==> config.mk <==
export PLATFORM = ihp-sg13g2
export DESIGN_NAME = bcd_serial_adder
export DESIGN_NICKNAME = d
export VERILOG_FILES = /design/src/rtl/bcd_serial_adder_pkg.sv /design/src/rtl/bcd_serial_adder_digit.sv /design/src/rtl/bcd_serial_adder.sv
export SDC_FILE = /design/constraint.sdc
export NUM_CORES = 1
export LEC_CHECK = 0
export BUFFER_PORTS_ARGS = -buffer_cell sg13g2_buf_1
export CAP_MARGIN = 5
export CORE_MARGIN = 20
export CORE_UTILIZATION = 60
export CTS_CLUSTER_SIZE = 5
export DETAILED_ROUTE_END_ITERATION = 10
export HOLD_SLACK_MARGIN = 0.06
export PLACE_DENSITY = 0.87
export SLEW_MARGIN = 5
export SYNTH_ARGS = -nofsm -noshare
export SYNTH_HDL_FRONTEND = slang
export SYNTH_SLANG_ARGS = --single-unit
export TNS_END_PERCENT = 100
==> constraint.sdc <==
create_clock -name clk -period 2 [get_ports clk]
set_input_delay 0.1 -clock clk [delete_from_list [all_inputs] [get_ports clk]]
set_output_delay 0.1 -clock clk [all_outputs]
set_load 0.01 [all_outputs]
==> src/rtl/bcd_serial_adder_pkg.sv <==
// Shared constants for the digit-serial BCD adder: digit width,
// decimal correction value and FSM state encodings.
package bcd_serial_adder_pkg;

  localparam int BCD_W = 4;
  localparam logic [BCD_W-1:0] BCD_CORR = 4'd6;

  localparam logic [1:0] S_IDLE = 2'd0;
  localparam logic [1:0] S_RUN  = 2'd1;
  localparam logic [1:0] S_DONE = 2'd2;

endpackage

==> src/rtl/bcd_serial_adder_digit.sv <==
// Combinational single-digit BCD add: binary sum plus a +6 correction whenever
// the binary result exceeds 9 or overflows 4 bits. Illegal digits are not saturated.
module bcd_digit_add
  import bcd_serial_adder_pkg::*;
(
  input  logic [BCD_W-1:0] x,
  input  logic [BCD_W-1:0] y,
  input  logic             c,
  output logic [BCD_W-1:0] d,
  output logic             co
);

  logic [BCD_W:0] w_z;
  logic           w_dc;

  assign w_z  = {1'b0, x} + {1'b0, y} + {{BCD_W{1'b0}}, c};
  assign w_dc = w_z[4] | (w_z[3] & w_z[2]) | (w_z[3] & w_z[1]);
  assign d    = w_dc ? (w_z[BCD_W-1:0] + BCD_CORR) : w_z[BCD_W-1:0];
  assign co   = w_dc;

endmodule

==> src/rtl/bcd_serial_adder.sv <==
// Digit-serial multi-digit BCD adder: one digit pair per clock, LSD first,
// with the decimal carry held in a flop between digits.
module bcd_serial_adder
  import bcd_serial_adder_pkg::*;
#(
  parameter int DIGITS = 4
) (
  input  logic                    clk,
  input  logic                    rst,
  input  logic                    start,
  input  logic [BCD_W*DIGITS-1:0] a,
  input  logic [BCD_W*DIGITS-1:0] b,
  input  logic                    cin,
  output logic                    busy,
  output logic                    done,
  output logic [BCD_W*DIGITS-1:0] sum,
  output logic                    cout,
  output logic                    err
);

  localparam int W     = BCD_W * DIGITS;
  localparam int IDX_W = (DIGITS > 1) ? $clog2(DIGITS) : 1;

  logic [1:0]       r_state;
  logic [W-1:0]     r_a;
  logic [W-1:0]     r_b;
  logic [W-1:0]     r_sum;
  logic             r_carry;
  logic             r_cout;
  logic             r_err;
  logic [IDX_W-1:0] r_idx;

  logic [BCD_W-1:0] w_d;
  logic             w_co;
  logic             w_last;
  logic             w_dig_err;
  logic [W-1:0]     w_sum_next;

  bcd_digit_add u_digit (
    .x  (r_a[BCD_W-1:0]),
    .y  (r_b[BCD_W-1:0]),
    .c  (r_carry),
    .d  (w_d),
    .co (w_co)
  );

  assign w_last    = (r_idx == IDX_W'(DIGITS - 1));
  assign w_dig_err = (r_a[BCD_W-1:0] > 4'd9) | (r_b[BCD_W-1:0] > 4'd9);

  // Result digits enter at the MSD end so that after DIGITS shifts digit 0 sits at the LSD.
  generate
    if (DIGITS == 1) begin : g_one
      assign w_sum_next = w_d;
    end else begin : g_many
      assign w_sum_next = {w_d, r_sum[W-1:BCD_W]};
    end
  endgenerate

  always_ff @(posedge clk or posedge rst) begin
    if (rst) begin
      r_state <= S_IDLE;
      r_a     <= '0;
      r_b     <= '0;
      r_sum   <= '0;
      r_carry <= 1'b0;
      r_cout  <= 1'b0;
      r_err   <= 1'b0;
      r_idx   <= '0;
    end else begin
      case (r_state)
        S_IDLE: begin
          if (start) begin
            r_a     <= a;
            r_b     <= b;
            r_carry <= cin;
            r_sum   <= '0;
            r_cout  <= 1'b0;
            r_err   <= 1'b0;
            r_idx   <= '0;
            r_state <= S_RUN;
          end
        end
        S_RUN: begin
          r_sum   <= w_sum_next;
          r_a     <= r_a >> BCD_W;
          r_b     <= r_b >> BCD_W;
          r_carry <= w_co;
          r_err   <= r_err | w_dig_err;
          r_idx   <= r_idx + 1'b1;
          if (w_last) begin
            r_cout  <= w_co;
            r_state <= S_DONE;
          end
        end
        S_DONE: r_state <= S_IDLE;
        default: r_state <= S_IDLE;
      endcase
    end
  end

  assign busy = (r_state == S_RUN);
  assign done = (r_state == S_DONE);
  assign sum  = r_sum;
  assign cout = r_cout;
  assign err  = r_err;

endmodule

==> metrics.yaml, run 1 <==
gp_congestion: 0.514
max_clock_freq_ghz: 0.635
cp_data_arrival_time_ns: 1.48
cts_buffer_depth: 2
min_period_ns: 1.58
crit_top_cell: "buf_1"
n_fill_cell: 340
grt_pass1_vias: 2338
p_sw_uw: 1350
clkPwrFrac_pct: 9.0
required_ns: 1.90
first_pass_iters: 4
startpoint_type: "flip-flop"
worstMarginPinSlew_ns: 0.378
h-tree-depth: 3
synthCells: 306
final_cells: 403
yosysTopAreaCell: "dfrbpq_1"
skew_ns: 0.00666
crit_path_end_kind: "output port"
multi_input_area_sq_mm: 0.00192
placed_area_sq_mm: 0.00544
critical-path-slowest-cell: "dfrbpq_1"
crit-reg2reg-launch: "r_state[1]"
io_buffer_count: 55
drt_iter0_markers: 137
crit_type: "reg -> out"
post_cts.repair.setup_buffers: 0
synth_top_area_share_pct: 54.4
combPwrFrac_pct: 35.7
yosysMostFrequentCell: "dfrbpq_1"
crit_end: "busy"
postSynthAreaPerCell_sq_um: 16.2
hold_path_class: "in -> reg"
r2r-end: "sum[4]"
rsz0062_at_grt: "false"
path_buf_inv: 6
crit_fanout: 7
drive_gt1_share_pct: 2.73
via_per_inst: 6.25
cts_resized: 0
swShare_pct: 31.7
antenna_cells: 0
dp.cells: 377
cpPeakStageDelay_ns: 0.19
cts_hold_buf: 12
drc: 0
synthFlopType: "dfrbpq_1"
cts.sinks: 55
critPathTopFamily: "buffers and inverters"
design.core.area_sq_mm: 0.00789
antenna_found_initial: 0
peakVddDrop_mv: 8.39
synth.distinct_cells: 27
insertion_delay_ns: 0.23
die_w_microns: 131
drv_fanout: 0
synthTopCellsByCount: "dfrbpq_1, o21ai_1, nand2_1, inv_1, a21oi_1"
rows: 23
regArea_sq_mm: 0.00269
die_height_microns: 131
fin_area_sq_mm: 0.00583
wl_per_cell_microns: 24.1
fin_crit_sh_pct: 78.8
syn_nets: 342
via_count: 2518
clk_pin_slew_ns: 0.05
slew_headroom_pct: 84.9
fin_nets: 440
hold_depth: 3
p_int_uw: 2910
initial_utilization_pct: 62.8
gr-usage-all-layers_pct: 7.63
grt_first_pass_wirelength_microns: 14900
final-setup-viol-count: 0
slew_violations: 0
dp_hpwl_microns: 7180
synth.area.top_cells: "dfrbpq_1, o21ai_1, a22oi_1, a21oi_1, nand2_1"
whs_ns: 0.0778
grt-ovfl-total: 0
cts_root_buf: "buf_4"
fin_setup_tns_ns: 0
maxCapViolCount: 0
worstRegToRegCells: 8
nWellTaps: 0
total_power_uw: 4260
grt_max_degree: 9
crit_chain: "inv_1, nand2_1, inv_1, buf_1, buf_1, buf_1, buf_1"
dieArea_sq_mm: 0.0171
synth_warnings: 1
cts_tree: "built"
path_depth: 7
power.leakage_uw: 0.165
synth_seq_cells: 55
postRouteWirelength_microns: 9720
timing.critical_path.from: "r_state[1]"
hold_viol: 0
pin_count: 56
synth-seq-area-share_pct: 54.4
area_growth_pct: 17.7
numCtsBuffers: 9
netlist_area_sq_mm: 0.00496
drtAntennaViolNets: 0
reg2reg_slack_ns: 0.64
p_seq_share_pct: 55.3
pwr_density_cell_mw_per_mm2: 731
status: "complete, no violations"
-- registers in the layout (all words and copies together), names as in the netlist --
signal and flops:
cout 1, err 1, r_a 16, r_b 16, r_carry 1, r_idx 2, r_state 2, sum 16
-- how the worst min path moves through the flow --
stage / from / to / slack, ns
final: b[5] / r_b[5] / 0.08
after global placement: r_a[9] / r_a[9] / 0.27
after detailed placement: r_b[4] / r_b[4] / 0.27
after CTS: a[14] / r_a[14] / 0.06
after floorplan: a[12] / r_a[12] / 0.21
after global routing: b[10] / r_b[10] / 0.06
-- power by group through the flow --
stage	clock [uW]	sequential [uW]	combinational, uW
2_1_floorplan	0	2330	1100
3_3_place_gp	0	2360	1410
3_5_place_dp	0	2370	1470
4_1_cts	391	2350	1510
5_1_grt	426	2390	1680
6_report	383	2360	1520
-- stage by stage --
stage,setup WS [ns],util [%]
detailed placement,0.690,68.9
floorplan,0.729,-
global route,0.284,74.0
CTS,0.436,73.1
global placement,0.728,68.9
finish,0.424,74.0
-- routing by layer --
metal   share of wire, %  wire [microns]  global-route usage [%]
Metal2                57            5510                    22.4
Metal5                 0               0                       0
Metal4               5.5             531                   0.109
Metal3                38            3680                    9.74
-- layout make-up --
cell class	instances	share of cell area, %
Clock buffer	9	2.24
Clock inverter	1	0.0933
Inverter	30	2.80
Multi-Input combinational cell	201	32.9
Sequential cell	55	46.2
Timing Repair Buffer	107	15.8
-- logic make-up after synthesis --
kind of cell / after synthesis / synth area share (%)
flops: 55 / 54.4
simple gates: 97 / 16.8
xor+xnor: 5 / 1.46
compound gates: 93 / 18.2
mux: 6 / 2.20
buf+inv: 50 / 6.96
-- tightest hold or removal path: stages --
cell and delay (ns):
buf_1 0.05, a21oi_1 0.07, o21ai_1 0.05
-- layout by cell type, fill, tap and decap left out, types with 5 or more instances in the layout --
cell / count
a21oi_1: 29
a22oi_1: 28
and2_1: 26
buf_1: 91
buf_4: 9
dfrbpq_1: 55
dlygate4sd3_1: 16
inv_1: 31
mux2_1: 6
nand2_1: 33
nand4_1: 5
nor2_1: 12
o21ai_1: 34
(Power assumes the default switching activity.)
==> inputs of run 2 (changes only) <==
- CORE_UTILIZATION: 60 -> 55
- PLACE_DENSITY: 0.87 -> 0.81
- clock period: 2 -> 1.6 ns (I/O delays scaled with it)
==> run 2 against run 1 <==
Final area grew 4.7%. Critical path depth decreased by 1. Register-to-register slack worse by 0.35 ns. Final cell count grew 3.7%. Worst hold slack better by 0.016 ns. Worst setup slack worse by 0.14 ns. Non-clock buffer count increased by 15. Clock skew barely moved. Critical endpoint unchanged. Largest power group unchanged.
==> metrics.yaml, run 2 (same netlist as run 1, synthesis figures left out) <==
status: "complete, no violations"
drtAntennaViolNets: 0
path_depth: 6
grt_max_degree: 9
worst_slack_ns: 0.280
rsz0062_at_grt: "false"
startpoint_type: "flip-flop"
grt-ovfl-total: 0
dp.cells: 378
die_height_microns: 135
critical-path-slowest-cell: "inv_1"
cts_tree: "built"
layout_commonest_cell: "buf_1"
drv_fanout: 0
grt_first_pass_wirelength_microns: 15700
crit_top_cell: "inv_1"
initial_utilization_pct: 57.8
crit_fanout: 8
hold_viol: 0
max_clock_freq_ghz: 0.758
grt_pass1_vias: 2487
skew_ns: 0.00619
io_buffer_count: 55
crit_chain: "inv_1, nand2_1, inv_1, buf_8, buf_2, buf_1"
hold_path_class: "in -> reg"
min_from: "a[1]"
drc: 0
cpPeakStageDelay_ns: 0.20
slew_headroom_pct: 88.1
via_per_inst: 6.05
clk_pin_slew_ns: 0.05
dp_hpwl_microns: 7200
final-setup-viol-count: 0
place_ws_ns: 0.317
crit_path_end_kind: "output port"
pin_count: 56
slew_violations: 0
numCtsBuffers: 9
antenna_found_initial: 0
crit_type: "reg -> out"
via_count: 2530
hold_depth: 3
fin_nets: 455
maxCapViolCount: 0
fin_setup_tns_ns: 0
timing.critical_path.from: "r_state[1]"
required_ns: 1.52
power.leakage_uw: 0.197
design.core.area_sq_mm: 0.00858
die_w_microns: 135
cts.sinks: 55
rows: 24
fin_crit_sh_pct: 82.5
path_buf_inv: 5
dieArea_sq_mm: 0.0182
crit-reg2reg-launch: "r_a[1]"
first_pass_iters: 4
total_power_uw: 5400
drive_gt1_share_pct: 3.83
final_cells: 418
cp_data_arrival_time_ns: 1.24
nWellTaps: 0
final_cell_mix: "buf_1, dfrbpq_1, o21ai_1"
cts_buffer_depth: 2
h-tree-depth: 3
peakVddDrop_mv: 6.19
min_period_ns: 1.32
insertion_delay_ns: 0.23
postRouteWirelength_microns: 9900
gp_congestion: 0.510
worstRegToRegCells: 7
area_growth_pct: 23.2
pwr_density_cell_mw_per_mm2: 884
critPathTopFamily: "buffers and inverters"
drt_iter0_markers: 159
post_cts.repair.setup_buffers: 0
antenna_cells: 0
cts_root_buf: "buf_4"
wl_per_cell_microns: 23.7
worstMarginPinSlew_ns: 0.298
gr-usage-all-layers_pct: 7.67
whs_ns: 0.0935
==> run 2: cell type report <==
type                            count  area [sq um]
Clock inverter                      1          5.44
Clock buffer                        9           131
Inverter                           30           163
Timing Repair Buffer              122          1200
Multi-Input combinational cell    201          1920
Fill cell                         379          2470
Sequential cell                    55          2690
==> run 2: power by group <==
group | switching (uW) | total, uW | internal (uW)
clock network | 276 | 486 | 209
logic | 1130 | 1970 | 841
registers | 281 | 2940 | 2660
total | 1690 | 5400 | 3710
==> run 2: layer usage <==
layer   track usage (%)  vias up  wire length (microns)
Metal1                -     1312                      -
Metal2             21.9     1148                   5630
Metal3             10.1       70                   3890
Metal4            0.237        0                    378
Metal5                0        -                      0
==> run 2: worst paths after layout <==
kind                           end  slack, ns
max in group asynchronous  r_b[13]       0.99
min                         r_a[1]       0.09
min in group asynchronous   sum[9]       0.18
max                           busy       0.28
max reg2reg                sum[15]       0.29
min reg2reg                 r_b[4]       0.29
==> run 2: metrics by stage <==
| stage | utilization (%) | instance area [sq um] |
|---|---|---|
| 6_report | 71.2 | 6110 |
| 5_1_grt | 71.2 | 6110 |
| 3_5_place_dp | 63.9 | 5480 |
| 2_1_floorplan | - | 4960 |
| 4_1_cts | 71.2 | 6110 |
| 3_3_place_gp | 63.9 | 5480 |
==> run 2: tightest hold or removal path, cell delays in order <==
cell and delay (ns):
buf_1 0.06, a21oi_1 0.08, o21ai_1 0.07
==> run 2: what timing repair did <==
action,4_1_cts,5_1_grt
resized for setup,0,0
hold endpoints to repair,30,0
hold buffers,30,0
==> inputs of run 3 (changes only) <==
- CORE_UTILIZATION: 55 -> 50
- PLACE_DENSITY: 0.81 -> 0.77
- clock period: 1.6 -> 1.09 ns (I/O delays scaled with it)
==> run 3 against run 2 <==
The flow now finishes with violations (negative setup slack). Critical path depth is 2 higher. Critical path type is now reg -> reg. Utilization down 1.4 points. Via count rose by 4.7%. Critical endpoint is now sum[13]. Power grew 58%.
==> metrics.yaml, run 3 (same netlist as run 1, synthesis figures left out) <==
status: "finished with violations"
violations: "negative setup slack"
swShare_pct: 31.3
power.leakage_uw: 0.225
insertion_delay_ns: 0.23
max_clock_freq_ghz: 0.875
p_sw_uw: 2670
slew_headroom_pct: 90.8
via_count: 2649
io_buffer_count: 55
worst_hold_path.endpoint: "r_b[1]"
pwr_density_cell_mw_per_mm2: 1300
layout_commonest_cell: "buf_1"
die_w_microns: 140
numCtsBuffers: 9
clk_pin_slew_ns: 0.05
wl_metal3_microns: 4140
h-tree-depth: 3
critPathTopFamily: "buffers and inverters"
fin_area_sq_mm: 0.00655
worstRegToRegCells: 8
path_buf_inv: 3
cts_buffer_depth: 2
drc: 0
crit_chain: "buf_2, buf_2, xnor2_1, xnor2_1, buf_1, o21ai_1, nand2_1, o21ai_1"
reg2reg_slack_ns: -0.05
drt_iter0_markers: 193
top_layer: "Metal5"
min_from: "b[1]"
fin_crit_sh_pct: 105
grt_pass1_vias: 2656
via_per_inst: 5.76
first_pass_iters: 4
drv_fanout: 0
crit_type: "reg -> reg"
required_ns: 1.19
fin_nets: 491
initial_utilization_pct: 52.8
wl_metal2_microns: 5910
critical-path-slowest-cell: "dfrbpq_2"
dp_hpwl_microns: 7480
slew_violations: 0
dieArea_sq_mm: 0.0195
grt-ovfl-total: 0
hold_path_class: "in -> reg"
area_growth_pct: 32.2
worst_slack_ns: -0.0528
crit_fanout: 5
nWellTaps: 0
maxCapViolCount: 0
skew_ns: 0.00640
startpoint_type: "flip-flop"
postRouteWirelength_microns: 10500
grt_first_pass_wirelength_microns: 16500
wl_metal4_microns: 467
rsz0062_at_grt: "true"
drtAntennaViolNets: 0
gp_congestion: 0.508
cts_tree: "built"
peakVddDrop_mv: 16.8
combPwrFrac_pct: 40.6
min_period_ns: 1.14
design.core.area_sq_mm: 0.00939
die_height_microns: 140
worstMarginPinSlew_ns: 0.231
antenna_cells: 0
pin_count: 56
crit-reg2reg-launch: "r_b[1]"
final-setup-viol-count: 3
cpPeakStageDelay_ns: 0.21
p_seq_share_pct: 50.0
grt_max_degree: 9
r2r-end: "sum[13]"
p_int_uw: 5870
drive_gt1_share_pct: 10.7
cp_data_arrival_time_ns: 1.25
placed_area_sq_mm: 0.00571
hold_viol: 0
final_cell_mix: "buf_1, dfrbpq_1, o21ai_1"
antenna_found_initial: 0
cts_root_buf: "buf_4"
fin_setup_tns_ns: -0.137
clkPwrFrac_pct: 9.4
cts.sinks: 55
rows: 25
hold_depth: 4
gr-usage-all-layers_pct: 7.47
crit_path_end_kind: "flip-flop"
wl_per_cell_microns: 22.9
## run 3: worst max path at each step
stage	start	to	slack, ns	cells after the start
finish	r_b[1]	sum[13]	-0.05	8
CTS	r_b[1]	sum[14]	-0.03	7
global placement	r_a[1]	sum[13]	-0.0003	8
floorplan	r_a[1]	sum[14]	-0.01	7
global route	r_b[1]	sum[14]	-0.16	7
detailed placement	r_b[1]	sum[14]	-0.06	8
## run 3: worst register-to-register path, delay by kind of cell (launching register included)
kind | cells | stage delay, ns
flip-flops | 1 | 0.21
buffers and inverters | 3 | 0.30
XOR/XNOR | 2 | 0.30
AO/OA/AOI/OAI | 2 | 0.14
AND/OR/NAND/NOR | 1 | 0.07
## run 3: repair_timing
item	CTS	global route
endpoints found under the hold margin	31	0
hold buffers	31	0
gates resized for setup	13	9
setup buffers	4	5
pin swaps	4	6
endpoints found under the setup margin	5	27
## run 3: area by class of cell
cell class                 count  area [sq um]
clock buffer                  15           174
clock inverter                 1          5.44
fill                         430          2840
inverter                      30           167
multi-input combinational    201          1950
sequential                    55          2710
timing repair buffer         158          1550
## run 3: stage by stage
stage | power [uW] | setup slack (ns) | hold WS (ns) | cells | util (%)
2_1_floorplan | 6290 | -0.0128 | 0.165 | 306 | -
3_3_place_gp | 7270 | -0.000315 | 0.226 | 404 | 60.9
3_5_place_dp | 7410 | -0.0582 | 0.231 | 404 | 60.9
4_1_cts | 8410 | -0.0325 | 0.0738 | 455 | 69.0
5_1_grt | 9080 | -0.156 | 0.0730 | 460 | 69.8
6_report | 8550 | -0.0528 | 0.0875 | 460 | 69.8
## run 3: metal layers
metal	global-route usage (%)	vias to the layer above
Metal4	0.120	3
Metal5	0	-
Metal1	-	1390
Metal3	10.6	74
Metal2	20.4	1182
## run 3: power by group through the flow
| stage | registers [uW] | logic (uW) | clock network, uW |
|---|---|---|---|
| 4_1_cts | 4260 | 3310 | 829 |
| 3_5_place_dp | 4290 | 3120 | 0 |
| 5_1_grt | 4340 | 3850 | 894 |
| 2_1_floorplan | 4270 | 2020 | 0 |
| 6_report | 4280 | 3470 | 799 |
| 3_3_place_gp | 4260 | 3010 | 0 |
